File: src/rtl/load_store_unit.sv
// Load/store unit: issues one bus access per MEM-stage memory instruction,
// produces byte enables and lane-replicated store data, and aligns and
// extends load data.
// Optional feature macro: MISALIGN_TRAP_EN. When defined, misaligned
// half/word accesses complete at once with err=1 and never reach the bus.
// When undefined, such accesses are aligned down and complete normally.
module load_store_unit #(
  parameter int TIMEOUT_CYCLES = 255
) (
  input  logic        clk,
  input  logic        rst,
  input  logic        req_valid,
  input  logic        mem_read,
  input  logic        mem_write,
  input  logic [2:0]  funct3,
  input  logic [31:0] ALU_out,
  input  logic [31:0] store_data,
  output logic [31:0] data_out,
  output logic        stall,
  output logic        done,
  output logic        err,
  output logic        mem_req,
  output logic        mem_we,
  output logic [31:0] mem_addr,
  output logic [3:0]  mem_be,
  output logic [31:0] mem_wdata,
  input  logic        mem_ack,
  input  logic [31:0] mem_rdata
);

  localparam int CNT_W = (TIMEOUT_CYCLES < 2) ? 1 : $clog2(TIMEOUT_CYCLES + 1);
  localparam logic [CNT_W-1:0] CNT_LAST = CNT_W'(TIMEOUT_CYCLES - 1);

`ifdef MISALIGN_TRAP_EN
  localparam bit TRAP_EN = 1'b1;
`else
  localparam bit TRAP_EN = 1'b0;
`endif

  typedef enum logic [1:0] {IDLE, REQ, DONE} state_t;

  state_t           state;
  logic [CNT_W-1:0] cnt;
  logic [1:0]       off;
  logic [2:0]       f3;
  logic             is_load;
  logic             start;
  logic             misaligned;

  // Access size from funct3: 0 = byte, 1 = half, 2 = word (unlisted codes act as word)
  function automatic logic [1:0] size_of(input logic [2:0] f);
    case (f)
      3'b000, 3'b100: size_of = 2'd0;
      3'b001, 3'b101: size_of = 2'd1;
      default:        size_of = 2'd2;
    endcase
  endfunction

  function automatic logic [3:0] be_calc(input logic [2:0] f, input logic [1:0] a);
    case (size_of(f))
      2'd0:    be_calc = 4'b0001 << a;
      2'd1:    be_calc = 4'b0011 << {a[1], 1'b0};
      default: be_calc = 4'b1111;
    endcase
  endfunction

  function automatic logic [31:0] wdata_calc(input logic [2:0] f, input logic [31:0] sd);
    case (size_of(f))
      2'd0:    wdata_calc = {4{sd[7:0]}};
      2'd1:    wdata_calc = {2{sd[15:0]}};
      default: wdata_calc = sd;
    endcase
  endfunction

  // Pick the addressed lane and extend: funct3[2] set means zero-extend
  function automatic logic [31:0] load_extract(input logic [2:0] f, input logic [1:0] a,
                                               input logic [31:0] rd);
    logic [31:0] bsh;
    logic [31:0] hsh;
    bsh = rd >> {a, 3'b000};
    hsh = rd >> {a[1], 4'b0000};
    case (size_of(f))
      2'd0:    load_extract = {{24{bsh[7] & ~f[2]}}, bsh[7:0]};
      2'd1:    load_extract = {{16{hsh[15] & ~f[2]}}, hsh[15:0]};
      default: load_extract = rd;
    endcase
  endfunction

  assign start = req_valid & (mem_read ^ mem_write);

  // Misalignment: half on odd address, or word not on a 4-byte boundary
  always_comb begin
    misaligned = 1'b0;
    case (size_of(funct3))
      2'd1:    misaligned = ALU_out[0];
      2'd2:    misaligned = |ALU_out[1:0];
      default: misaligned = 1'b0;
    endcase
  end

  assign stall = ((state == IDLE) && start) || (state == REQ);

  // Access FSM with registered bus signals, status pulses and load result
  always_ff @(posedge clk) begin
    if (rst) begin
      state     <= IDLE;
      cnt       <= '0;
      off       <= '0;
      f3        <= '0;
      is_load   <= 1'b0;
      data_out  <= '0;
      done      <= 1'b0;
      err       <= 1'b0;
      mem_req   <= 1'b0;
      mem_we    <= 1'b0;
      mem_be    <= '0;
      mem_addr  <= '0;
      mem_wdata <= '0;
    end else begin
      done <= 1'b0;
      err  <= 1'b0;
      case (state)
        IDLE: begin
          if (start) begin
            if (TRAP_EN && misaligned) begin
              state <= DONE;
              done  <= 1'b1;
              err   <= 1'b1;
            end else begin
              state     <= REQ;
              cnt       <= '0;
              mem_req   <= 1'b1;
              mem_we    <= mem_write;
              mem_addr  <= {ALU_out[31:2], 2'b00};
              mem_be    <= be_calc(funct3, ALU_out[1:0]);
              mem_wdata <= wdata_calc(funct3, store_data);
              off       <= ALU_out[1:0];
              f3        <= funct3;
              is_load   <= mem_read;
            end
          end
        end
        REQ: begin
          if (mem_ack) begin
            state   <= DONE;
            done    <= 1'b1;
            mem_req <= 1'b0;
            mem_we  <= 1'b0;
            if (is_load) data_out <= load_extract(f3, off, mem_rdata);
          end else if (cnt == CNT_LAST) begin
            state   <= DONE;
            done    <= 1'b1;
            err     <= 1'b1;
            mem_req <= 1'b0;
            mem_we  <= 1'b0;
            if (is_load) data_out <= '0;
          end else begin
            cnt <= cnt + 1'b1;
          end
        end
        DONE:    state <= IDLE;
        default: state <= IDLE;
      endcase
    end
  end

endmodule
File: config.mk
export PLATFORM = asap7
export DESIGN_NAME = load_store_unit
export DESIGN_NICKNAME = d
export VERILOG_FILES = /design/src/rtl/load_store_unit.sv
export SDC_FILE = /design/constraint.sdc
export NUM_CORES = 1
export LEC_CHECK = 0
export ABC_AREA = 1
export BUFFER_PORTS_ARGS = -buffer_cell BUFx2_ASAP7_75t_R
export CAP_MARGIN = 10
export CELL_PAD_IN_SITES_DETAIL_PLACEMENT = 0
export CELL_PAD_IN_SITES_GLOBAL_PLACEMENT = 1
export CORE_MARGIN = 1
export CORE_UTILIZATION = 36
export CORNER = TC
export CTS_BUF_LIST = BUFx4_ASAP7_75t_R
export DETAILED_ROUTE_END_ITERATION = 7
export PLACE_DENSITY = 0.72
export SETUP_SLACK_MARGIN = 40.0
export SLEW_MARGIN = 20
export SYNTH_ARGS = -nofsm -noshare
export SYNTH_HDL_FRONTEND = slang
export SYNTH_SLANG_ARGS = --single-unit
File: constraint.sdc
# times in ps, capacitances in fF
create_clock -name clk -period 330 [get_ports clk]
set_input_delay 33 -clock clk [delete_from_list [all_inputs] [get_ports clk]]
set_output_delay 33 -clock clk [all_outputs]
set_load 1 [all_outputs]
Word level (Yosys, flattened, before mapping) --
Index checks and enable logic that the tools add are counted.
Storage, ports and cells: flip-flop bits (word level) 118, input port bits 105, output and inout port bits 105, logic and storage cells 90
Cells by class: add/sub/neg operators 1, eq/ne operators 14, shift-type cells 4, mux-type cells 32, bitwise logic cells 6, reduce and logical (&&, ||, !) cells 20
Operator list (count):
- two-way mux 32 bit | 4
- one-hot mux 32 bit (2 select lines) | 2
- >> shifter 32 x 5 -> 16 bit | 1
- >> shifter 32 x 5 -> 8 bit | 1
- two-way mux 8 bit | 3
- two-way mux 2 bit | 10
- one-hot mux 8 bit (2 select lines) | 1
- == test 3 bit, second input constant | 4
- one-hot mux 2 bit (2 select lines) | 3
- OR reduction 2 bit | 5
- adder 8 x 1 -> 8 bit, second input constant | 1
- == test 8 bit, second input constant | 1
- one-hot mux 4 bit (2 select lines) | 1
- == test 2 x 1 -> 1 bit, second input constant | 3
- == test 3 x 1 -> 1 bit, second input constant | 2
- zero test 2 bit | 3
- zero test 3 bit | 2
- two-way mux 1 bit | 6
- != test 2 bit, second input constant | 3
- AND reduction 3 bit | 2
- one-hot mux 1 bit (2 select lines) | 2
- AND reduction 2 bit | 2
- AND reduction 4 bit | 1
- nonzero test 2 bit | 2
- other kinds (9) | 12

Longest topological paths before layout --
Gate-level depths: netlist of run 1.
depth in word-level cells 11, mapped depth 9, mapped depth without buffers 7

Least setup slack after synthesis of run 1 --
OpenSTA, ideal clock, no wires.
path kind register to register, from reg f3[1], to reg data_out[21], setup time 21.5 ps, arrival time 248.4 ps, required time 308.5 ps, setup slack 60.1 ps, stages on the path, launching flop included 10, path buffers 2, clock period less this slack 269.9 ps, cell sequence DFFHQNx1 > BUFx12f > INVx11 > NOR2x2 > INVx5 > AO21x2 > AOI21x1 > BUFx6f > OAI21x1 > AOI21x1
On the way: longest elaborated chain between the ends 11, elaborated cells between the ends (all ways) 16, classes of those cells eq/ne: 4; mux: 8; reduce/logical: 4
RTL lines:
- from (decl) | RTL line 45 | logic [2:0] f3;
- from (signal assigned) | RTL line 138 | f3 <= funct3;
- == test 3 x 1 -> 1 bit (tied with other cells) | RTL line 52 | case (f)
- OR reduction 2 bit | RTL line 52
- one-hot mux 2 bit (2 select lines) (*) | RTL line 52
- two-way mux 2 bit (*) | RTL line 149 | if (is_load) data_out <= load_extract(f3, off, mem_rdata);
- two-way mux 2 bit (*) | RTL line 144 | if (mem_ack) begin
- two-way mux 2 bit (*) | RTL line 122 | case (state)
- two-way mux 2 bit (*) | RTL line 105 | if (rst) begin
- == test 2 x 1 -> 1 bit or zero test 2 bit (tied branches) | RTL line 82 | case (size_of(f))
- one-hot mux 32 bit (2 select lines) (*) | RTL line 82
- two-way mux 32 bit (*) | RTL line 149
- two-way mux 32 bit (*) | RTL line 144
- to (signal assigned) | RTL line 149
- to (decl) | RTL line 18 | output logic [31:0] data_out,
Every way passes the cells marked *; elsewhere a longest branch is shown, timed or not. The select of a mux whose other input is x is not followed. A chain may end at the register's enable or synchronous reset.

Worst setup path after layout of run 1 --
from reg state[1], to out stall
On the way: longest elaborated chain between the ends 3, elaborated cells between the ends (all ways) 4, classes of those cells eq/ne: 1; reduce/logical: 3
RTL lines:
- from (decl) | RTL line 42 | state_t state;
- from (signal assigned) | RTL line 106 | state <= IDLE;
- from (signal assigned) | RTL line 126 | state <= DONE;
- from (signal assigned) | RTL line 130 | state <= REQ;
- zero test 2 bit | RTL line 101 | assign stall = ((state == IDLE) && start) || (state == REQ);
- logical AND 1 bit | RTL line 101
- logical OR 1 bit (*) | RTL line 101
- to (decl) | RTL line 19 | output logic stall,
Every way passes the cells marked *; elsewhere a longest branch is shown, timed or not.

==> summary.txt, run 1 <==
Run status
  – Status: completed

Drt
  – Drc violations: 0
  – Via density: 6.13
  – DR WL M3: ~1100 um
  – Routed len/inst: between 1.5 and 2 um
  – Via count: about 7,500
  – Post-route ant nets: 0
  – DRT Wirelength: 2360 um
  – Routed wl M4: 221 um
  – Wl on M2: around 940 um
  – Pre-antenna DRT Iters: 4
  – Iteration-0 DRC Markers: roughly 120

Place
  – Port buffer count: 207
  – Final GP Congestion: 0.546
  – Place WS: 48.6 ps
  – Placed instance area: 112 um2
  – HPWL after DPL: 1750 um

Timing
  – Max Slew Vio Count: 0
  – Setup violations, final: 0
  – Worst slew pin tran: about 190 ps
  – RSZ-0062 raised after global routing: yes
  – Final Hold Viols: 0
  – Final Cycle Share: 85.1%
  – Min Hold Slack: roughly 3.5 ps
  – Fmax: between 3000 and 4000 MHz
  – Post-route setup TNS: 0 ps
  – Period minus WS final: between 200 and 300 ps
  – Setup ws final: approximately 49 ps
  – Worst Skew: 4.84 ps
  – Relative slew slack: a little over two fifths

Finish
  – Share of layout cells above drive strength 1: between 40% and 50%
  – Fin nets: 1,202
  – Multi-input logic area: 49.3 um2
  – Fill cells: approximately 1,400
  – Most frequent cells in the layout: 298 x BUFx2, 153 x INVx1, 117 x DFFHQNx1, 98 x OA21x2, 81 x OAI21x1
  – Fin area: 123 um2
  – Register area: 34.4 um2
  – Layout area overhead: 28.6%
  – Commonest non-fill, non-tap cell in the layout: BUFx2
  – Final Core Density: between 40% and 50%
  – Ant. Diodes: 0

Setup path
  – Launching point of the worst reg2reg path: f3[1]
  – CP endpoint kind: output port
  – Critical path type: reg -> out
  – Worst R2R Setup Slack: 50 ps
  – Worst EP required: 297 ps
  – Worst Reg2Reg Path Length in Cells: 8
  – CP max FO: 8
  – Crit Reg-Reg Endpoint: data_out[18]
  – Type of origin of the critical path: register
  – CP arrival: between 200 and 250 ps
  – Critical Path Start: state[1]

Global routing
  – All-Layer GR Usage: about 8.6%
  – Largest net degree at the start of global routing: around 70
  – First-pass GRT wire length: ~3700 um
  – Vias in the first global route: approximately 7,400
  – Grt ovf: 0

Power and ir drop
  – PwrDens: between 8000 and 9000 nW/um2
  – P_leak: around 110 nW
  – Max rail drop VDD: 2870 uV

Synthesis
  – Seq/Total Area, Yosys: between 30% and 40%
  – Syn Inst Count: about 810
  – Seq cells post-synth: 118
  – Post-synthesis instance area: between 90 and 100 um2
  – Syn_area_per_cell: 0.118 um2
  – Yosys warns: 1
  – Count of cell types in the netlist: 31

Clock tree
  – Worst skew pair latency: roughly 74 ps
  – CTS Buf Count: 17
  – Htree depth: 4
  – Max clock buf depth: 2
  – CTS Sinks: around 120
  – Clock-pin slew on the worst setup and hold paths: about 25 ps
  – CTS tree: built
  – Root Buffer: BUFx4

Floorplan
  – Initial Util: 36.9%
  – Row count: between 50 and 60
  – Num ports: 210
  – Die area: between 300 and 400 um2
  – Chip Width: 18.3 um
  – Core area: roughly 260 um2
  – DIE HEIGHT: roughly 18 um

Worst hold path
  – Worst hold path stage count: 5
  – Worst Min Path Start: mem_rdata[10]
  – Hold worst-path end: data_out[10]
  – Hold/Removal Path Class: in -> reg

Job
  – Max Cap Violations: 0
[sequential cells by signal, summed over array words and instances (netlist names)]
register   flops
err            1
f3             3
state          2
is_load        1
data_out      32
cnt            8
mem_be         4
mem_wdata     32
mem_req        1
mem_we         1
done           1
mem_addr      30
off            2
[timing repair]
item,CTS,global route
hold endpoints to repair,85,6
hold buffers,86,6
resized for setup,4,2
endpoints found under the setup margin,1,20
gates cloned,0,0
setup buffers,2,0
[metrics by stage]
stage,total power (W),std cells
CTS,0.00103,1222
finish,0.00103,1228
global route,0.00106,1228
detailed placement,0.000710,1102
floorplan,0.000646,810
global placement,0.000710,1102
[cells by family after synthesis]
group | after synthesis | share of synthesized area, %
AOI/OAI and AO/OA | 312 | 35.8
buffers and inverters | 212 | 12.3
and+or+nand+nor | 162 | 15.1
DFF | 118 | 36.1
xor gates and xnor gates | 4 | 0.673
other | 1 | 0.0459
[worst max path at each step]
stage / end / slack (ps) / cells after the start
after global placement: data_out[22] / 51 / 8
after floorplan: data_out[21] / 60 / 9
after CTS: stall / 41 / 5
after detailed placement: data_out[24] / 49 / 8
after global routing: stall / 35 / 6
final: stall / 49 / 6
[report_power, final]
| part | switching, W | internal, W |
|---|---|---|
| Sequential | 0.00000884 | 0.000453 |
| Clock | 0.000199 | 0.000119 |
| Combinational | 0.000132 | 0.000117 |
[layer usage]
metal / GRT usage, % / part of all wire (%) / vias up
M7: 0 / 0 / -
M6: 0 / 0 / 0
M5: 2.65 / 4.1 / 0
M4: 3.80 / 9.4 / 97
M3: 16.5 / 47 / 387
M2: 19.0 / 40 / 3892
M1: - / - / 3151
[cell usage after synthesis]
| master | count | area share [%] |
|---|---|---|
| AND2x2 | 46 | 4.2 |
| AND3x1 | 10 | 0.92 |
| AND4x1 | 1 | 0.11 |
| AO21x1 | 45 | 4.1 |
| AO21x2 | 1 | 0.11 |
| AOI211x1 | 2 | 0.37 |
| AOI21x1 | 71 | 8.7 |
| AOI22x1 | 1 | 0.15 |
| BUFx12 | 2 | 0.49 |
| BUFx12f | 1 | 0.28 |
| BUFx2 | 48 | 3.7 |
| BUFx4f | 1 | 0.12 |
| BUFx6f | 1 | 0.15 |
| DFFHQNx1 | 118 | 36 |
| INVx1 | 154 | 7.1 |
| INVx11 | 1 | 0.20 |
| INVx2 | 3 | 0.18 |
| INVx5 | 1 | 0.11 |
| NAND2x1 | 62 | 5.7 |
| NAND2x2 | 1 | 0.15 |
| NAND3x1 | 1 | 0.17 |
| NOR2x1 | 29 | 2.7 |
| NOR2x2 | 1 | 0.15 |
| OA211x2 | 1 | 0.12 |
| OA21x2 | 98 | 10 |
| OAI21x1 | 81 | 9.9 |
| OAI22x1 | 12 | 1.8 |
| OR3x1 | 11 | 1.0 |
| TIELOx1 | 1 | 0.046 |
| XNOR2x2 | 1 | 0.17 |
| XOR2x2 | 3 | 0.50 |
[critical path, cell delays in order (launching register included)]
cell      delay, ps
DFFHQNx1         57
INVx1            20
NOR2x2           24
INVx4            12
AND2x4           28
INVx1            11
BUFx2            20
[layout make-up]
type	instances	area share (%)
repair buffers	321	19.8
multi-input cells	478	40.2
well taps	118	2.81
clock inverters	15	1.72
clock buffers	17	1.42
flip-flops and latches	118	28.1
tie cells	2	0.0714
inverters	159	5.91
Power figures use the tool's default switching activity.
==> run 2: changes to the inputs <==
--- a/config.mk
+++ b/config.mk
@@ -6,7 +6,7 @@
 export NUM_CORES = 1
 export LEC_CHECK = 0
 export ABC_AREA = 1
-export BUFFER_PORTS_ARGS = -buffer_cell BUFx2_ASAP7_75t_R
+export BUFFER_PORTS_ARGS = -buffer_cell BUFx4_ASAP7_75t_R
 export CAP_MARGIN = 10
 export CELL_PAD_IN_SITES_DETAIL_PLACEMENT = 0
 export CELL_PAD_IN_SITES_GLOBAL_PLACEMENT = 1
==> summary.txt, run 2 (same netlist as run 1, synthesis figures left out) <==
Global routing
  – First-pass GRT wire length: 3740 um (+0.89%)
  – All-Layer GR Usage: 8.71% (+0.15 points)
  – Vias in the first global route: 7,287 (-1.7%)
  – Grt ovf: 0 (unchanged)
  – Largest net degree at the start of global routing: 44 (-36%)

Setup path
  – Crit path cell chain: AND3x4, NAND2x2, BUFx3, BUFx3, INVx3, NAND2x1, OA21x2, AOI21x1
  – Type of origin of the critical path: register
  – CP arrival: 349 ps (+101 ps)
  – Cell class contributing the biggest share of worst-path delay: simple AND/OR/NAND/NOR gates
  – Worst EP required: 396 ps (+99 ps)
  – CP max stage delay: 58 ps (+2 ps)
  – Buffer and inverter count on the worst path: 3 (-1)
  – Critical path type: reg -> reg
  – CP endpoint kind: register
  – CP max-delay cell: DFFHQNx1
  – Worst R2R Setup Slack: 47 ps (-3 ps)
  – Most common cell on crit path: BUFx3
  – CP max FO: 11 (+3)

Place
  – HPWL after DPL: 1750 um (+0.11%)
  – Final GP Congestion: 0.552 (+1.1%)
  – Port buffer count: 207 (unchanged)
  – Placed instance area: 117 um2 (+5.1%)

Drt
  – DRT Wirelength: 2400 um (+1.8%)
  – Iteration-0 DRC Markers: 94 (-23%)
  – Drc violations: 0 (unchanged)
  – Via density: 6.28 (+2.5%)
  – Routed len/inst: 1.99 um (+3.8%)
  – Post-route ant nets: 0 (unchanged)
  – Pre-antenna DRT Iters: 4 (unchanged)
  – Via count: 7,567 (+0.53%)

Floorplan
  – Num ports: 210 (unchanged)
  – Initial Util: 36.9% (unchanged)
  – Chip Width: 18.3 um (unchanged)
  – Row count: 59 (unchanged)
  – Core area: 258 um2 (unchanged)
  – Die area: 334 um2 (unchanged)
  – DIE HEIGHT: 18.3 um (unchanged)

Timing
  – Max Slew Vio Count: 0 (unchanged)
  – RSZ-0062 raised after global routing: yes
  – Final Cycle Share: 85.7% (+0.53 points)
  – Post-route setup TNS: 0 ps (unchanged)
  – Final Hold Viols: 0 (unchanged)
  – Period minus WS final: 283 ps (+1.75 ps)
  – Fmax: 3540 MHz (-0.62%)
  – Relative slew slack: 48.5% (+6.8 points)
  – Worst slew pin tran: 165 ps (-21.7 ps)
  – Setup violations, final: 0 (unchanged)
  – Worst Skew: 5.31 ps (+0.466 ps)

Finish
  – Fin nets: 1,179 (-1.9%)
  – Ant. Diodes: 0 (unchanged)
  – Share of layout cells above drive strength 1: 45.2% (-1.1 points)
  – Most frequent cells in the layout: 223 x BUFx4, 153 x INVx1, 117 x DFFHQNx1, 98 x OA21x2, 81 x OAI21x1
  – Commonest non-fill, non-tap cell in the layout: BUFx4
  – Fin area: 128 um2 (+4.0%)
  – Top flop regs: data_out x32, mem_wdata x32, mem_addr x30
  – Layout area overhead: 33.8%

Run status
  – Status: completed

Power and ir drop
  – Max rail drop VDD: 3040 uV (+5.8%)
  – P_leak: 127 nW (+12%)
  – Power, Total: 0.00106 W (+2.6%)
  – PwrDens: 8280 nW/um2 (-1.4%)

Clock tree
  – Clock-pin slew on the worst setup and hold paths: 25 ps (about the same)
  – CTS tree: built
  – Worst skew pair latency: 75 ps (about the same)
  – Htree depth: 4 (unchanged)
  – Root Buffer: BUFx4
  – Max clock buf depth: 2 (unchanged)
  – CTS Buf Count: 17 (unchanged)
  – CTS Sinks: 118 (unchanged)

Worst hold path
  – Hold/Removal Path Class: in -> reg

Job
  – Max Cap Violations: 0 (unchanged)
[run 2: cell count changes in the layout (fill, tap and decap cells not counted), sizes merged]
| cell | before | now |
|---|---|---|
| BUF | 338 | 315 |
[run 2: worst paths after layout]
check	from	to	cells after the start
worst min-delay path	store_data[31]	mem_wdata[31]	4
worst min register to register	mem_be[1]	mem_be[1]	1
worst max-delay path	state[0]	mem_wdata[29]	8
worst max register to register	state[0]	mem_wdata[29]	8
[run 2: layer usage]
metal / track usage (%) / wire length (um) / up-vias
M1: - / - / 3105
M3: 16.5 / 1100 / 374
M5: 2.74 / 94 / 0
M7: 0 / 0 / -
M4: 4.49 / 239 / 105
M2: 19.0 / 971 / 3983
M6: 0 / 0 / 0
[run 2: through the flow]
stage	util (%)	hold WS, ps	std cells	setup slack [ps]
after floorplan	-	44.7	810	60.1
after global placement	45.5	58.8	1098	48.0
after detailed placement	45.5	58.3	1098	46.1
after CTS	49.2	0.0541	1199	38.1
after global routing	49.4	0.198	1205	37.9
final	49.4	3.70	1205	47.3
[run 2: final cells by class]
type,instances,area (um2)
tap,118,3.44
clock inverter,15,2.10
clock buffer,17,1.74
fill,1444,131
timing repair buffer,298,29.1
tie,2,0.0875
inverter,159,7.26
multi-input combinational,478,49.4
sequential,118,34.4
[run 2: repair_timing]
| action | in CTS | in global routing |
|---|---|---|
| setup endpoints to repair | 1 | 32 |
| setup buffers | 8 | 1 |
| resized for setup | 8 | 6 |
| pin swaps | 3 | 2 |
| hold buffers | 59 | 5 |
| hold endpoints to repair | 65 | 5 |
| gates cloned | 2 | 0 |
[run 2: worst register-to-register path: stages (launching register included)]
cell      delay (ps)
DFFHQNx1          58
AND3x4            34
NAND2x2           15
BUFx3             21
BUFx3             21
INVx3             20
NAND2x1           56
OA21x2            40
AOI21x1            9
[run 2: where the power goes]
| part | internal (W) | total (W) | switching (W) |
|---|---|---|---|
| clock network | 0.000119 | 0.000318 | 0.000200 |
| logic | 0.000143 | 0.000275 | 0.000132 |
| registers | 0.000453 | 0.000462 | 0.00000891 |
| total | 0.000715 | 0.00106 | 0.000340 |
